==> config.mk <==
export PLATFORM = asap7
export DESIGN_NAME = control_sequencer_flat
export DESIGN_NICKNAME = d
export VERILOG_FILES = /design/src/rtl/control_sequencer_if.sv /design/src/rtl/control_sequencer.sv /design/src/flat_wrapper.sv
export SDC_FILE = /design/constraint.sdc
export NUM_CORES = 1
export LEC_CHECK = 0
export ABC_AREA = 1
export BUFFER_PORTS_ARGS = -buffer_cell BUFx2_ASAP7_75t_R
export CAP_MARGIN = 20
export CELL_PAD_IN_SITES_DETAIL_PLACEMENT = 1
export CELL_PAD_IN_SITES_GLOBAL_PLACEMENT = 1
export CORE_ASPECT_RATIO = 0.6
export CORE_MARGIN = 1
export CORE_UTILIZATION = 34
export CORNER = TC
export DETAILED_ROUTE_END_ITERATION = 10
export PLACE_DENSITY = 0.79
export SLEW_MARGIN = 20
export SYNTH_ARGS = -nofsm -noshare
export SYNTH_HDL_FRONTEND = slang
export SYNTH_SLANG_ARGS = --single-unit
==> constraint.sdc <==
# times in ps, capacitances in fF
create_clock -name Clock -period 290 [get_ports Clock]
set_input_delay 43.5 -clock Clock [delete_from_list [all_inputs] [get_ports Clock]]
set_output_delay 43.5 -clock Clock [all_outputs]
set_load 1 [all_outputs]
==> src/rtl/control_sequencer_if.sv <==
// Control bundle between the sequencer and the datapath: instruction and
// branch-condition feedback in, every datapath control line out.
interface control_sequencer_if;
  logic [31:0] IR;
  logic        CON;
  logic        HIin, LOin, PCin, MDRin, Zin, Yin, MARin, IRin, CONin, OUTPORTin;
  logic        HIout, LOout, ZHIout, ZLOout, PCout, MDRout, INPORTout, Cout;
  logic        Gra, Grb, Grc, Rin, Rout, BAout;
  logic        Read, write, IncPC;
  logic [4:0]  ALUop;
  logic        Run;

  modport master (
    input  IR, CON,
    output HIin, LOin, PCin, MDRin, Zin, Yin, MARin, IRin, CONin, OUTPORTin,
    output HIout, LOout, ZHIout, ZLOout, PCout, MDRout, INPORTout, Cout,
    output Gra, Grb, Grc, Rin, Rout, BAout, Read, write, IncPC, ALUop, Run
  );

  modport slave (
    output IR, CON,
    input  HIin, LOin, PCin, MDRin, Zin, Yin, MARin, IRin, CONin, OUTPORTin,
    input  HIout, LOout, ZHIout, ZLOout, PCout, MDRout, INPORTout, Cout,
    input  Gra, Grb, Grc, Rin, Rout, BAout, Read, write, IncPC, ALUop, Run
  );
endinterface

==> src/rtl/control_sequencer.sv <==
// Hardwired Moore control unit: fetch (F0-F2), decode IR[31:27], then step
// through the per-opcode execute sequence, one control step per clock.
module control_sequencer (
  input  logic                  Clock,
  input  logic                  Reset,
  control_sequencer_if.master   bus
);
  typedef enum logic [3:0] {
    S_RST, S_F0, S_F1, S_F2, S_EX0, S_EX1, S_EX2, S_EX3, S_EX4, S_HALT
  } state_e;

  typedef enum logic [3:0] {
    C_RTYPE, C_IMM, C_UNARY, C_MULDIV, C_LD, C_LDI, C_ST, C_BR,
    C_JR, C_JAL, C_IN, C_OUT, C_MFHI, C_MFLO, C_NOP
  } class_e;

  localparam logic [4:0] OP_ADD  = 5'b00011;
  localparam logic [4:0] OP_NOP  = 5'b11010;
  localparam logic [4:0] OP_HALT = 5'b11011;

  state_e     state_q, state_d;
  logic [4:0] op_q, op_d;
  class_e     cls;
  logic [2:0] step;
  logic       unused_ir;

  assign unused_ir = ^bus.IR[26:0];

  function automatic class_e classify(input logic [4:0] op);
    case (op) inside
      5'd0:          return C_LD;
      5'd1:          return C_LDI;
      5'd2:          return C_ST;
      [5'd3:5'd11]:  return C_RTYPE;
      [5'd12:5'd14]: return C_IMM;
      [5'd15:5'd16]: return C_MULDIV;
      [5'd17:5'd18]: return C_UNARY;
      5'd19:         return C_BR;
      5'd20:         return C_JR;
      5'd21:         return C_JAL;
      5'd22:         return C_IN;
      5'd23:         return C_OUT;
      5'd24:         return C_MFHI;
      5'd25:         return C_MFLO;
      default:       return C_NOP;
    endcase
  endfunction

  // Index of the final EX step for each instruction class
  function automatic logic [2:0] last_step(input class_e c);
    case (c)
      C_RTYPE, C_IMM, C_LDI: return 3'd2;
      C_UNARY, C_JAL:        return 3'd1;
      C_MULDIV, C_BR:        return 3'd3;
      C_LD, C_ST:            return 3'd4;
      default:               return 3'd0;
    endcase
  endfunction

  function automatic state_e ex_state(input logic [2:0] s);
    case (s)
      3'd0:    return S_EX0;
      3'd1:    return S_EX1;
      3'd2:    return S_EX2;
      3'd3:    return S_EX3;
      default: return S_EX4;
    endcase
  endfunction

  // State and captured-opcode registers; Reset forces RST asynchronously
  always_ff @(posedge Clock or posedge Reset) begin
    if (Reset) begin
      state_q <= S_RST;
      op_q    <= '0;
    end else begin
      state_q <= state_d;
      op_q    <= op_d;
    end
  end

  // Next-state and control-line decode from present state and captured opcode
  always_comb begin
    state_d       = state_q;
    op_d          = op_q;
    cls           = classify(op_q);
    step          = 3'd0;
    bus.HIin      = 1'b0; bus.LOin   = 1'b0; bus.PCin   = 1'b0; bus.MDRin = 1'b0;
    bus.Zin       = 1'b0; bus.Yin    = 1'b0; bus.MARin  = 1'b0; bus.IRin  = 1'b0;
    bus.CONin     = 1'b0; bus.OUTPORTin = 1'b0;
    bus.HIout     = 1'b0; bus.LOout  = 1'b0; bus.ZHIout = 1'b0; bus.ZLOout = 1'b0;
    bus.PCout     = 1'b0; bus.MDRout = 1'b0; bus.INPORTout = 1'b0; bus.Cout = 1'b0;
    bus.Gra       = 1'b0; bus.Grb    = 1'b0; bus.Grc    = 1'b0;
    bus.Rin       = 1'b0; bus.Rout   = 1'b0; bus.BAout  = 1'b0;
    bus.Read      = 1'b0; bus.write  = 1'b0; bus.IncPC  = 1'b0;
    bus.ALUop     = '0;
    bus.Run       = 1'b1;

    case (state_q)
      S_RST: state_d = S_F0;
      S_F0: begin
        bus.PCout = 1'b1; bus.MARin = 1'b1;
        state_d = S_F1;
      end
      S_F1: begin
        bus.Read = 1'b1; bus.MDRin = 1'b1; bus.PCin = 1'b1; bus.IncPC = 1'b1;
        state_d = S_F2;
      end
      S_F2: begin
        bus.MDRout = 1'b1; bus.IRin = 1'b1;
        if (bus.IR[31:27] == OP_HALT)     state_d = S_HALT;
        else if (bus.IR[31:27] >= OP_NOP) state_d = S_F0;
        else begin
          state_d = S_EX0;
          op_d    = bus.IR[31:27];
        end
      end
      S_HALT: bus.Run = 1'b0;
      default: begin
        case (state_q)
          S_EX1:   step = 3'd1;
          S_EX2:   step = 3'd2;
          S_EX3:   step = 3'd3;
          S_EX4:   step = 3'd4;
          default: step = 3'd0;
        endcase
        state_d = (step >= last_step(cls)) ? S_F0 : ex_state(step + 3'd1);

        case (cls)
          C_RTYPE, C_IMM: begin
            case (step)
              3'd0: begin bus.Grb = 1'b1; bus.Rout = 1'b1; bus.Yin = 1'b1; end
              3'd1: begin
                if (cls == C_RTYPE) begin bus.Grc = 1'b1; bus.Rout = 1'b1; end
                else bus.Cout = 1'b1;
                bus.Zin = 1'b1; bus.ALUop = op_q;
              end
              default: begin bus.ZLOout = 1'b1; bus.Gra = 1'b1; bus.Rin = 1'b1; end
            endcase
          end
          C_UNARY: begin
            if (step == 3'd0) begin
              bus.Grb = 1'b1; bus.Rout = 1'b1; bus.Zin = 1'b1; bus.ALUop = op_q;
            end else begin
              bus.ZLOout = 1'b1; bus.Gra = 1'b1; bus.Rin = 1'b1;
            end
          end
          C_MULDIV: begin
            case (step)
              3'd0: begin bus.Gra = 1'b1; bus.Rout = 1'b1; bus.Yin = 1'b1; end
              3'd1: begin bus.Grb = 1'b1; bus.Rout = 1'b1; bus.Zin = 1'b1; bus.ALUop = op_q; end
              3'd2: begin bus.ZLOout = 1'b1; bus.LOin = 1'b1; end
              default: begin bus.ZHIout = 1'b1; bus.HIin = 1'b1; end
            endcase
          end
          // ld/ldi/st share the effective-address computation in EX0-EX1
          C_LD, C_LDI, C_ST: begin
            case (step)
              3'd0: begin bus.Grb = 1'b1; bus.BAout = 1'b1; bus.Yin = 1'b1; end
              3'd1: begin bus.Cout = 1'b1; bus.Zin = 1'b1; bus.ALUop = OP_ADD; end
              3'd2: begin
                bus.ZLOout = 1'b1;
                if (cls == C_LDI) begin bus.Gra = 1'b1; bus.Rin = 1'b1; end
                else bus.MARin = 1'b1;
              end
              3'd3: begin
                bus.MDRin = 1'b1;
                if (cls == C_LD) bus.Read = 1'b1;
                else begin bus.Gra = 1'b1; bus.Rout = 1'b1; end
              end
              default: begin
                if (cls == C_LD) begin bus.MDRout = 1'b1; bus.Gra = 1'b1; bus.Rin = 1'b1; end
                else bus.write = 1'b1;
              end
            endcase
          end
          C_BR: begin
            case (step)
              3'd0: begin bus.Gra = 1'b1; bus.Rout = 1'b1; bus.CONin = 1'b1; end
              3'd1: begin bus.PCout = 1'b1; bus.Yin = 1'b1; end
              3'd2: begin bus.Cout = 1'b1; bus.Zin = 1'b1; bus.ALUop = OP_ADD; end
              default: begin bus.ZLOout = 1'b1; bus.PCin = bus.CON; end
            endcase
          end
          C_JR:  begin bus.Gra = 1'b1; bus.Rout = 1'b1; bus.PCin = 1'b1; end
          C_JAL: begin
            if (step == 3'd0) begin bus.PCout = 1'b1; bus.Grb = 1'b1; bus.Rin = 1'b1; end
            else begin bus.Gra = 1'b1; bus.Rout = 1'b1; bus.PCin = 1'b1; end
          end
          C_IN:   begin bus.INPORTout = 1'b1; bus.Gra = 1'b1; bus.Rin = 1'b1; end
          C_OUT:  begin bus.Gra = 1'b1; bus.Rout = 1'b1; bus.OUTPORTin = 1'b1; end
          C_MFHI: begin bus.HIout = 1'b1; bus.Gra = 1'b1; bus.Rin = 1'b1; end
          C_MFLO: begin bus.LOout = 1'b1; bus.Gra = 1'b1; bus.Rin = 1'b1; end
          default: state_d = S_F0;
        endcase
      end
    endcase
  end
endmodule
==> src/flat_wrapper.sv <==
// flat-port wrapper written by rule: the top's interface ports become plain ports
module control_sequencer_flat 
  (Clock, Reset, bus_IR, bus_CON, bus_HIin, bus_LOin, bus_PCin, bus_MDRin, bus_Zin, bus_Yin, bus_MARin, bus_IRin, bus_CONin, bus_OUTPORTin, bus_HIout, bus_LOout, bus_ZHIout, bus_ZLOout, bus_PCout, bus_MDRout, bus_INPORTout, bus_Cout, bus_Gra, bus_Grb, bus_Grc, bus_Rin, bus_Rout, bus_BAout, bus_Read, bus_write, bus_IncPC, bus_ALUop, bus_Run);
  control_sequencer_if bus_i ();
  input  logic Clock;
  input  logic Reset;
  input wire logic [$bits(bus_i.IR)-1:0] bus_IR;
  input wire logic [$bits(bus_i.CON)-1:0] bus_CON;
  output wire logic [$bits(bus_i.HIin)-1:0] bus_HIin;
  output wire logic [$bits(bus_i.LOin)-1:0] bus_LOin;
  output wire logic [$bits(bus_i.PCin)-1:0] bus_PCin;
  output wire logic [$bits(bus_i.MDRin)-1:0] bus_MDRin;
  output wire logic [$bits(bus_i.Zin)-1:0] bus_Zin;
  output wire logic [$bits(bus_i.Yin)-1:0] bus_Yin;
  output wire logic [$bits(bus_i.MARin)-1:0] bus_MARin;
  output wire logic [$bits(bus_i.IRin)-1:0] bus_IRin;
  output wire logic [$bits(bus_i.CONin)-1:0] bus_CONin;
  output wire logic [$bits(bus_i.OUTPORTin)-1:0] bus_OUTPORTin;
  output wire logic [$bits(bus_i.HIout)-1:0] bus_HIout;
  output wire logic [$bits(bus_i.LOout)-1:0] bus_LOout;
  output wire logic [$bits(bus_i.ZHIout)-1:0] bus_ZHIout;
  output wire logic [$bits(bus_i.ZLOout)-1:0] bus_ZLOout;
  output wire logic [$bits(bus_i.PCout)-1:0] bus_PCout;
  output wire logic [$bits(bus_i.MDRout)-1:0] bus_MDRout;
  output wire logic [$bits(bus_i.INPORTout)-1:0] bus_INPORTout;
  output wire logic [$bits(bus_i.Cout)-1:0] bus_Cout;
  output wire logic [$bits(bus_i.Gra)-1:0] bus_Gra;
  output wire logic [$bits(bus_i.Grb)-1:0] bus_Grb;
  output wire logic [$bits(bus_i.Grc)-1:0] bus_Grc;
  output wire logic [$bits(bus_i.Rin)-1:0] bus_Rin;
  output wire logic [$bits(bus_i.Rout)-1:0] bus_Rout;
  output wire logic [$bits(bus_i.BAout)-1:0] bus_BAout;
  output wire logic [$bits(bus_i.Read)-1:0] bus_Read;
  output wire logic [$bits(bus_i.write)-1:0] bus_write;
  output wire logic [$bits(bus_i.IncPC)-1:0] bus_IncPC;
  output wire logic [$bits(bus_i.ALUop)-1:0] bus_ALUop;
  output wire logic [$bits(bus_i.Run)-1:0] bus_Run;
  assign bus_i.IR = bus_IR;
  assign bus_i.CON = bus_CON;
  assign bus_HIin = bus_i.HIin;
  assign bus_LOin = bus_i.LOin;
  assign bus_PCin = bus_i.PCin;
  assign bus_MDRin = bus_i.MDRin;
  assign bus_Zin = bus_i.Zin;
  assign bus_Yin = bus_i.Yin;
  assign bus_MARin = bus_i.MARin;
  assign bus_IRin = bus_i.IRin;
  assign bus_CONin = bus_i.CONin;
  assign bus_OUTPORTin = bus_i.OUTPORTin;
  assign bus_HIout = bus_i.HIout;
  assign bus_LOout = bus_i.LOout;
  assign bus_ZHIout = bus_i.ZHIout;
  assign bus_ZLOout = bus_i.ZLOout;
  assign bus_PCout = bus_i.PCout;
  assign bus_MDRout = bus_i.MDRout;
  assign bus_INPORTout = bus_i.INPORTout;
  assign bus_Cout = bus_i.Cout;
  assign bus_Gra = bus_i.Gra;
  assign bus_Grb = bus_i.Grb;
  assign bus_Grc = bus_i.Grc;
  assign bus_Rin = bus_i.Rin;
  assign bus_Rout = bus_i.Rout;
  assign bus_BAout = bus_i.BAout;
  assign bus_Read = bus_i.Read;
  assign bus_write = bus_i.write;
  assign bus_IncPC = bus_i.IncPC;
  assign bus_ALUop = bus_i.ALUop;
  assign bus_Run = bus_i.Run;
  control_sequencer u_core (.Clock(Clock), .Reset(Reset), .bus(bus_i));
endmodule
Word level (Yosys, flattened, before mapping)
Memories as Yosys holds them, arrays and structs flattened.
Cells that the tools add are included.
- flip-flop bits (word level): 9
- memory bits (read-only): 48
- bits of input ports: 35
- output and inout port bits: 33
- word-level logic and storage cells: 189
- memories: 1
- memory list (memory ; words ; bits a word ; rd ports ; clocked after memory_dff ; write ports ; line ; text):
    (no name shown) ; 16 ; 3 ; 1 ; 0 ; 0 ; control_sequencer.sv:51 ; case (c)
- add/sub/neg operators: 1
- magnitude comparators: 10
- equal/unequal tests: 37
- muxes and demuxes: 105
- bitwise logic cells: 2
- reduce and logical (&&, ||, !) cells: 31
- operators with widths (operator ; count):
    $mux 4 ; 16
    $mux 1 ; 57
    $eq 5x5->1 const B ; 8
    $eq 4x4->1 const B ; 8
    $eq 4x3->1 const B ; 7
    $pmux 1 s2 ; 11
    $pmux 4 s5 ; 1
    $pmux 5 s4 ; 1
    $reduce_or 4->1 ; 5
    $eq 4x2->1 const B ; 4
    $pmux 4 s4 ; 1
    $mux 5 ; 3
    $reduce_or 3->1 ; 5
    $reduce_or 14->1 ; 1
    $eq 3x2->1 const B ; 4
    $pmux 1 s3 ; 4
    $pmux 3 s4 ; 1
    $reduce_or 2->1 ; 6
    $ge 5x4->1 const B ; 2
    $ge 5x5->1 const B ; 2
    $le 5x4->1 const B ; 2
    $le 5x5->1 const B ; 2
    $pmux 1 s5 ; 2
    $reduce_or 5->1 ; 2
    other kinds (19) ; 31

Depth between registers and ports, before layout
Gate-level depths: netlist (run 1).
An unclocked memory read counts as a cell.
- depth in word-level cells: 21
- gate-level depth with buffers: 13
- depth with buffers taken out: 11

Worst setup path after synthesis (run 1)
OpenSTA, ideal clock, no wires.
- kind: register to output
- from: register u_core.state_q[3]
- to: output port bus_Gra
- data arrival time: 287.9 ps
- data required time: 246.5 ps
- slack: -41.4 ps
- cell stages (with the launch flop): 11
- path buffers: 1
- path through: DFFASRHQNx1 INVx1 AND4x1 BUFx2 NOR2x1 AND2x2 INVx1 AND2x2 AO21x1 NOR2x1 AOI21x1
- word-level cells in the longest chain between the ends: 8
- elaborated cells on any way between the ends: 23
- classes of those cells: 11 x eq/ne; 8 x mux; 4 x reduce/logical
- ends and longest elaborated chain (element ; line ; text):
    start: declaration ; control_sequencer.sv:21 ; state_e state_q, state_d;
    start signal: assignment ; control_sequencer.sv:76 ; state_q <= state_d;
    $eq 4x4->1 / $eq 4x3->1 (equally long branches) ; control_sequencer.sv:119 ; case (state_q)
    $pmux 3 s4 ; control_sequencer.sv:119 ;
    $mux 3 ; control_sequencer.sv:98 ; case (state_q)
    $eq 3x1->1 / $logic_not 3->1 (equally long branches) ; - ;
    $reduce_or 2->1 (no line) ; - ;
    $pmux 1 s3 / $mux 1 (equally long branches) ; control_sequencer.sv:157, control_sequencer.sv:130 ;
    $pmux 1 s5 ; control_sequencer.sv:128 ; case (cls)
    $mux 1 (*) ; control_sequencer.sv:98 ;
    end: declaration ; flat_wrapper.sv:27 ; output wire logic [$bits(bus_i.Gra)-1:0] bus_Gra;
Every way passes the cells marked *; elsewhere a longest branch is shown, timed or not. The select of a mux whose other input is x is not followed.

Worst setup path after layout (run 1)
- from: register u_core.op_q[1]
- to: output port bus_Rin
- word-level cells in the longest chain between the ends: 20
- elaborated cells on any way between the ends: 54
- classes of those cells: 8 x order compare; 18 x eq/ne; 19 x mux; 9 x reduce/logical
- ends and longest elaborated chain (element ; line ; text):
    start: declaration ; control_sequencer.sv:22 ; logic [4:0] op_q, op_d;
    start signal: assignment ; control_sequencer.sv:77 ; op_q <= op_d;
    $eq 5x5->1 ; control_sequencer.sv:85 ; cls = classify(op_q);
    $mux 2 ; control_sequencer.sv:30 ; case (op) inside
    $mux 4 (12 in series) ; control_sequencer.sv:30 ;
    $mux 4 (*) ; control_sequencer.sv:30 ;
    $eq 4x3->1, on equally long branches ; control_sequencer.sv:128, control_sequencer.sv:171, control_sequencer.sv:162 ;
    $mux 1, on equally long branches ; control_sequencer.sv:171, control_sequencer.sv:162 ;
    $pmux 1 s2 ; control_sequencer.sv:157 ; case (step)
    $pmux 1 s5 (*) ; control_sequencer.sv:128 ;
    $mux 1 (*) ; control_sequencer.sv:98 ;
    end: declaration ; flat_wrapper.sv:30 ; output wire logic [$bits(bus_i.Rin)-1:0] bus_Rin;
Every way passes the cells marked *; elsewhere a longest branch is shown, timed or not.

==> results of run 1 <==
==> cells in the mapped netlist (all sizes together) <==
master     instances  area share
AO221              1      0.0063
OA21               8       0.035
AND4               3       0.013
AND3              20       0.076
OAI21             15       0.075
NOR3               3       0.021
OR3                6       0.023
AOI21             16       0.080
NOR2              26        0.11
AO21              15       0.057
TIEHI              1      0.0019
NAND2             19       0.077
AND2              17       0.067
DFFASRHQN          9        0.15
BUF               11       0.053
AND5               2       0.010
INV               35       0.070
OR5                1      0.0050
NAND3              5       0.035
OA211              2       0.010
AO32               5       0.025
==> routing by layer <==
metal	track usage	wire, um
M6	0	0
M3	0.206	453
M7	0	0
M4	0.0188	67
M2	0.220	347
M5	0.0331	41
==> stage by stage <==
step	area, um2	hold slack [ps]	cells
global placement	33.5	63.3	375
floorplan	23.9	41.1	228
detailed placement	33.5	63.9	375
CTS	36.0	16.2	388
global route	38.3	16.0	403
finish	38.3	16.4	403
==> kinds of logic (layout without fill, tap and decap cells) <==
family / after synthesis / in the layout / share of synthesized area
other: 1 / 9 / 0.00189
AO/OA/AOI/OAI: 62 / 62 / 0.289
buffers and inverters: 46 / 175 / 0.123
AND/OR/NAND/NOR: 102 / 102 / 0.439
flip-flops: 9 / 9 / 0.147
==> state kept, by name, indices dropped and copies added, names as in the netlist <==
name and flops:
u_core.op_q 5, u_core.state_q 4
==> worst max-delay path: stages, from the launching register on <==
cell and delay, ps:
DFFASRHQNx1 86, BUFx3 35, NAND2x1 11, OR3x1 32
NAND2x1 22, NOR2x2 18, NOR2x1 18, AO32x1 36
NOR2x1 18, AOI21x1 15, BUFx3 21
==> how the worst min path moves through the flow <==
stage	cells after the start	startpoint	end
4_1_cts	2	Reset	u_core.state_q[1]
2_1_floorplan	1	Reset	u_core.op_q[0]
5_1_grt	2	Reset	u_core.state_q[1]
3_5_place_dp	2	Reset	u_core.state_q[1]
6_report	2	Reset	u_core.state_q[1]
3_3_place_gp	2	Reset	u_core.state_q[3]
==> power groups by stage <==
stage | clock [mW] | combinational, mW | sequential [mW]
floorplan | 0 | 0.579 | 0.0732
global placement | 0 | 0.852 | 0.0851
detailed placement | 0 | 0.867 | 0.0861
CTS | 0.0280 | 0.944 | 0.0845
global route | 0.0301 | 1.08 | 0.0864
finish | 0.0288 | 1.05 | 0.0854
==> cells in the final DEF, fill, tap and decap left out, drive strengths merged, types with 3 or more instances in the layout <==
master	count
AND2	17
BUF	140
OA21	8
NAND2	19
AO21	15
AOI21	16
DFFASRHQN	9
NOR3	3
AO32	5
NOR2	26
INV	35
NAND3	5
OR3	6
AND3	20
TIEHI	9
AND4	3
OAI21	15
==> layout make-up <==
class / count / area, um2
fillers: 533 / 27.4
multi-input cells: 164 / 18.5
repair buffers: 136 / 12.6
flip-flops and latches: 9 / 3.41
inverters: 35 / 1.79
well taps: 46 / 1.34
tie cells: 9 / 0.394
clock buffers: 4 / 0.292
==> repair_timing <==
action	in CTS	in global routing
endpoints found under the setup margin	36	37
setup buffers	9	19
gates resized for setup	37	29
pin swaps	20	20
==> flow_summary.json, run 1 <==
{
  "status": "finished, violations left",
  "violations": "setup timing",
  "drt-vias-per-instance": 6.83,
  "yosysSeqAreaShare": 0.147,
  "syn_to_final_growth_pct": 65.2,
  "die_w_um": 12.7,
  "place_hpwl_um": 660,
  "synth_cell_types": 30,
  "final.setup.worst_slack_ps": -108,
  "std_cell_rows": 23,
  "nNetsFinal": 393,
  "reg2reg_to": "u_core.state_q[0]",
  "grt_pass1_wl_um": 1310,
  "p_sw_frac": 0.494,
  "switchingPower_mw": 0.574,
  "ir_worst_vdd_v": 0.0142,
  "p_per_area_nw_per_um2": 30400,
  "ctsHoldBuffers": 0,
  "finalSetupTns_ps": -2476,
  "clockBufferDepth": 2,
  "insertion_delay_ps": 42,
  "fmax_mhz": 2510,
  "die_area_um2": 106,
  "critical_path_peak_fanout": 5,
  "combPwrFrac": 0.902,
  "setup.worst_path.end_class": "primary output",
  "initial_utilization": 0.353,
  "cap_violations": 0,
  "fin_crit_sh": 1.37,
  "netlist_instances": 220,
  "core_um2": 65.7,
  "finClkSkew_ps": 2.69,
  "seq_power_share": 0.073,
  "htreeDepth": 1,
  "drive_gt1_frac": 0.577,
  "pin_count": 68,
  "setup_viol": 35,
  "drt_iter0_drc": 15,
  "total_power_mw": 1.16,
  "drt_wl_total_um": 910,
  "rsz0062_at_grt": "yes",
  "leakagePower_nw": 41.6,
  "cp-endpoint": "bus_Rin",
  "grt_max_degree": 10,
  "p_int_mw": 0.589,
  "post-place-ws_ps": -60.8,
  "cts_root_buf": "BUFx2",
  "fin_util": 0.583,
  "maxSlewHeadroom": 0.746,
  "num_vias": 2752,
  "rrSetupSlack_ps": -74,
  "ys_ff_latch": 9,
  "crit_start": "u_core.op_q[1]",
  "finalCriticalPeriod_ps": 398,
  "io_buffers": 40,
  "die_h_um": 8.40,
  "r2r_cells": 14,
  "hold_viol": 0,
  "hold_class": "input pin to async pin",
  "grt_usage": 0.0988,
  "crit_arrival_ps": 355,
  "grt_pass1_vias": 2515,
  "crit_required_ps": 247,
  "syn_avg_cell_area_um2": 0.105,
  "cts_tree": "done",
  "n_antenna_cell": 0,
  "ant_nets": 0,
  "gr-total-overflow": 0,
  "drc": 0,
  "r2r_start": "u_core.op_q[1]",
  "yosysWarnings": 1,
  "routabilityCongestion": 0.587,
  "cts_buffers": 3,
  "clockPowerShare": 0.025,
  "clkSinkCount": 9,
  "worst_pin_slew_ps": 81.4,
  "clk_pin_slew_ps": 21,
  "drt_first_pass_iters": 3,
  "wl_per_cell_um": 2.26,
  "startpoint_type": "register",
  "path_class": "register to primary output",
  "slew_violations": 0,
  "syn-cell-area_um2": 23.2
}
(Power assumes the default switching activity.)
==> run 2, diff against run 1 <==
PLACE_DENSITY = default   (was 0.79)
PLACE_DENSITY_LB_ADDON = 0.1   (was default)
==> flow_summary.json, run 2 (synthesized netlist as in run 1, its figures left out) <==
{
  "finish.instance_area_um2": 39.4,
  "ant_nets": 0,
  "std_cell_rows": 23,
  "place_area_um2": 33.1,
  "cts_tree": "done",
  "grt_pass1_vias": 2490,
  "drc": 0,
  "grt_pass1_wl_um": 1240,
  "ir_worst_vdd_v": 0.0151,
  "insertion_delay_ps": 40,
  "wl_per_cell_um": 2.03,
  "syn_to_final_growth_pct": 70.0,
  "cts_buffers": 3,
  "path_class": "register to primary output",
  "maxSlewHeadroom": 0.729,
  "cp_top_family": "simple AND/OR/NAND/NOR gates",
  "cap_violations": 0,
  "hold_class": "input pin to async pin",
  "cp_slowest_cell": "DFFASRHQNx1",
  "slew_violations": 0,
  "ctsHoldBuffers": 0,
  "leakagePower_nw": 44.0,
  "drt-vias-per-instance": 6.37,
  "finalCriticalPeriod_ps": 395,
  "place_hpwl_um": 625,
  "status": "finished, violations left",
  "reg2reg_to": "u_core.state_q[0]",
  "hold_viol": 0,
  "core_um2": 65.7,
  "fmax_mhz": 2530,
  "r2r_cells": 15,
  "setup_viol": 34,
  "path_depth": 11,
  "gr-total-overflow": 0,
  "worstPathBufferInverterCount": 3,
  "crit_start": "u_core.op_q[2]",
  "crit_arrival_ps": 352,
  "pin_count": 68,
  "reg.largest.list": "u_core.op_q (5), u_core.state_q (4)",
  "die_area_um2": 106,
  "fin_crit_sh": 1.36,
  "clk_pin_slew_ps": 20,
  "drive_gt1_frac": 0.572,
  "clkSinkCount": 9,
  "layout_commonest_cell": "BUFx3",
  "critPathMostFrequentCell": "NOR2x1",
  "drt_iter0_drc": 30,
  "finClkSkew_ps": 2.67,
  "drt_wl_total_um": 844,
  "nNetsFinal": 405,
  "die_w_um": 12.7,
  "routabilityCongestion": 0.567,
  "violations": "setup timing",
  "crit_required_ps": 247,
  "io_buffers": 40,
  "crit_chain": "NAND2x2, BUFx3, OAI21x1, NOR2x1, INVx1, OAI21x1, NOR2x1, AO32x1, NOR2x1, AOI21x1, BUFx3",
  "startpoint_type": "register",
  "grt_usage": 0.0916,
  "largest_reg_flops": 5,
  "setup.worst_path.end_class": "primary output",
  "r2r_start": "u_core.op_q[2]",
  "fin_util": 0.600,
  "critical_path_peak_fanout": 7,
  "htreeDepth": 1,
  "p_per_area_nw_per_um2": 30000,
  "n_antenna_cell": 0,
  "regMostFlops": "u_core.op_q",
  "clockBufferDepth": 2,
  "grt_max_degree": 10,
  "critPathMaxStageDelay_ps": 79,
  "num_vias": 2643,
  "worst_pin_slew_ps": 86.7,
  "initial_utilization": 0.353,
  "rrSetupSlack_ps": -78,
  "drt_first_pass_iters": 2,
  "die_h_um": 8.40,
  "hold_ws_ps": 18.1,
  "layout_common_cells": "109 x BUFx3, 24 x INVx1, 22 x BUFx6f, 18 x BUFx2, 17 x AND3x1",
  "finalSetupTns_ps": -2411,
  "rsz0062_at_grt": "yes",
  "final.setup.worst_slack_ps": -105,
  "cp-endpoint": "bus_Gra",
  "cts_root_buf": "BUFx2"
}
-- run 2: stage by stage --
step / std cells / power, mW / setup slack [ps]
final: 415 / 1.18 / -105
after global routing: 415 / 1.23 / -116
after CTS: 396 / 1.09 / -97.7
after detailed placement: 370 / 0.940 / -56.5
after global placement: 370 / 0.935 / -49.7
after floorplan: 228 / 0.652 / -27.8
-- run 2: final cells by class --
cell class | count | area, um2
inverter | 35 | 1.75
sequential | 9 | 3.41
tie | 9 | 0.394
timing repair buffer | 148 | 14.1
multi-input combinational | 164 | 18.1
fill | 564 | 26.3
clock buffer | 4 | 0.292
tap | 46 | 1.34
-- run 2: per-layer routing --
layer	track usage	wire length (um)	vias up
M6	0	0	0
M3	0.172	392	142
M4	0.0217	68	32
M1	-	-	1026
M5	0.0160	27	0
M7	0	0	-
M2	0.233	355	1443
-- run 2: how the worst min path moves through the flow --
stage | slack (ps) | start | endpoint
after CTS | 18 | Reset | u_core.state_q[2]
after global placement | 64 | Reset | u_core.state_q[2]
after global routing | 18 | Reset | u_core.state_q[2]
after floorplan | 41 | Reset | u_core.op_q[0]
after detailed placement | 64 | Reset | u_core.state_q[2]
final | 18 | Reset | u_core.state_q[2]
-- run 2: what timing repair did --
item	CTS	global route
endpoints found under the setup margin	35	36
pin swaps	27	17
setup buffers	25	22
resized for setup	45	28
gates cloned	1	0
-- run 2: power by group --
part           internal (mW)  total [mW]  switching [mW]  leakage [nW]
Sequential            0.0610      0.0802          0.0193          1.52
Clock                 0.0139      0.0281          0.0142         0.273
Combinational          0.546        1.07           0.527          42.2
Total                  0.621        1.18           0.561          44.0
==> run 3, diff against run 2 <==
BUFFER_PORTS_ARGS = default   (was -buffer_cell BUFx2_ASAP7_75t_R)
CORE_UTILIZATION = 42   (was 34)
DONT_BUFFER_PORTS = 1   (was default)
SKIP_LAST_GASP = 1   (was default)
==> flow_summary.json, run 3 (synthesized netlist as in run 1, its figures left out) <==
{
  "grt_max_degree": 10,
  "initial_utilization": 0.428,
  "critical_path_peak_fanout": 7,
  "multi_input_area_um2": 18.5,
  "worst_pin_slew_ps": 79.6,
  "drt_wl_total_um": 812,
  "drc": 0,
  "insertion_delay_ps": 40,
  "clk_pin_slew_ps": 20,
  "maxSlewHeadroom": 0.751,
  "place_hpwl_um": 581,
  "seq_area_um2": 3.41,
  "startpoint_type": "register",
  "gr-total-overflow": 0,
  "std_cell_rows": 21,
  "setup_viol": 34,
  "rrSetupSlack_ps": -81,
  "drt_first_pass_iters": 3,
  "hold_ws_ps": 0.0603,
  "ant_nets": 0,
  "io_buffers": 0,
  "cts_buffers": 3,
  "cts_root_buf": "BUFx2",
  "cts_tree": "done",
  "grt_usage": 0.110,
  "reg.largest.list": "u_core.op_q (5), u_core.state_q (4)",
  "wl_m2_um": 289,
  "hold_class": "input pin to async pin",
  "clockBufferDepth": 2,
  "p_per_area_nw_per_um2": 31600,
  "wl_m3_um": 404,
  "r2r_start": "u_core.op_q[2]",
  "core_um2": 54.2,
  "violations": "setup timing",
  "wl_per_cell_um": 2.29,
  "drive_gt1_frac": 0.490,
  "grt_pass1_wl_um": 1250,
  "cp-endpoint": "bus_Gra",
  "num_vias": 2489,
  "die_w_um": 11.6,
  "crit_start": "u_core.op_q[2]",
  "clkSinkCount": 9,
  "crit_required_ps": 247,
  "reg2reg_to": "u_core.state_q[0]",
  "finClkSkew_ps": 3.12,
  "dr_wl_m4_um": 87,
  "routabilityCongestion": 0.593,
  "die_area_um2": 89.9,
  "total_power_mw": 1.09,
  "regMostFlops": "u_core.op_q",
  "hold_viol": 0,
  "drt_iter0_drc": 32,
  "cap_violations": 0,
  "layout_commonest_cell": "BUFx3",
  "syn_to_final_growth_pct": 48.3,
  "fin_crit_sh": 1.30,
  "slew_violations": 0,
  "largest_reg_flops": 5,
  "pin_count": 68,
  "ir_worst_vdd_v": 0.0116,
  "nNetsFinal": 348,
  "fmax_mhz": 2660,
  "drt-vias-per-instance": 7.03,
  "crit_arrival_ps": 333,
  "setup.worst_path.end_class": "primary output",
  "leakagePower_nw": 34.9,
  "r2r_cells": 13,
  "fin_util": 0.635,
  "layout_common_cells": "73 x BUFx3, 26 x INVx1, 17 x BUFx6f",
  "path_class": "register to primary output",
  "htreeDepth": 1,
  "post-place-ws_ps": -46.6,
  "grt_pass1_vias": 2431,
  "finalCriticalPeriod_ps": 376,
  "rsz0062_at_grt": "yes",
  "die_h_um": 7.76,
  "finalSetupTns_ps": -1800,
  "final.setup.worst_slack_ps": -86.3,
  "n_antenna_cell": 0,
  "fillerInstances": 448,
  "status": "finished, violations left"
}
-- run 3: changes by cell type in the layout (fill, tap and decap cells not counted), moves of 2 or more --
cell    before  now
BUFx3      109   73
BUFx4f       3    0
AND3x4       1    3
BUFx6f      22   17
BUFx2       18    4
INVx1       24   26
-- run 3: metal layers --
layer,GRT usage,up-vias,part of all wire
M1,-,913,-
M2,0.236,1374,0.36
M3,0.241,166,0.50
M4,0.0322,36,0.11
M5,0.0218,0,0.037
M6,0,0,0
M7,0,-,0
-- run 3: worst max-delay path, stage by stage (launching register included) --
cell and delay, ps:
DFFASRHQNx1 77, NAND2x2 30, BUFx6f 27, OAI21x1 13, NOR2x1 15, INVx1 14
OAI21x1 22, AND3x1 27, AOI21x1 17, AND4x1 36, AOI21x1 13
-- run 3: area by class of cell --
class	instances	area share
Sequential cell	9	0.0992
Timing Repair Buffer	90	0.258
Clock buffer	4	0.00848
Multi-Input combinational cell	165	0.538
Tie cell	9	0.0114
Tap cell	42	0.0356
Inverter	35	0.0496
-- run 3: worst min path at each step --
stage / startpoint / to / slack [ps] / depth (start not counted)
final: Reset / u_core.op_q[1] / 0.06 / 1
after global routing: Reset / u_core.state_q[0] / 2 / 1
after CTS: Reset / u_core.state_q[0] / 0.6 / 1
after detailed placement: Reset / u_core.state_q[0] / 46 / 1
after global placement: Reset / u_core.state_q[2] / 45 / 1
after floorplan: Reset / u_core.op_q[0] / 41 / 1
-- run 3: repair_timing --
action / in CTS / in global routing
resized for setup: 31 / 9
endpoints found under the setup margin: 34 / 35
hold buffers: 0 / 0
cloned: 1 / 0
pin swaps: 20 / 22
setup buffers: 23 / 8
-- run 3: per-stage QoR --
stage                     instance area [um2]  cells
after detailed placement                 29.6    323
after global placement                   29.6    323
final                                    34.4    354
after floorplan                          23.9    228
after CTS                                33.5    350
after global routing                     34.4    354
-- run 3: power breakdown --
group | leakage [nW] | internal, mW | switching (mW) | total [mW]
logic | 33.1 | 0.464 | 0.516 | 0.979
registers | 1.52 | 0.0610 | 0.0181 | 0.0791
clock network | 0.273 | 0.0139 | 0.0135 | 0.0275
total | 34.9 | 0.538 | 0.547 | 1.09
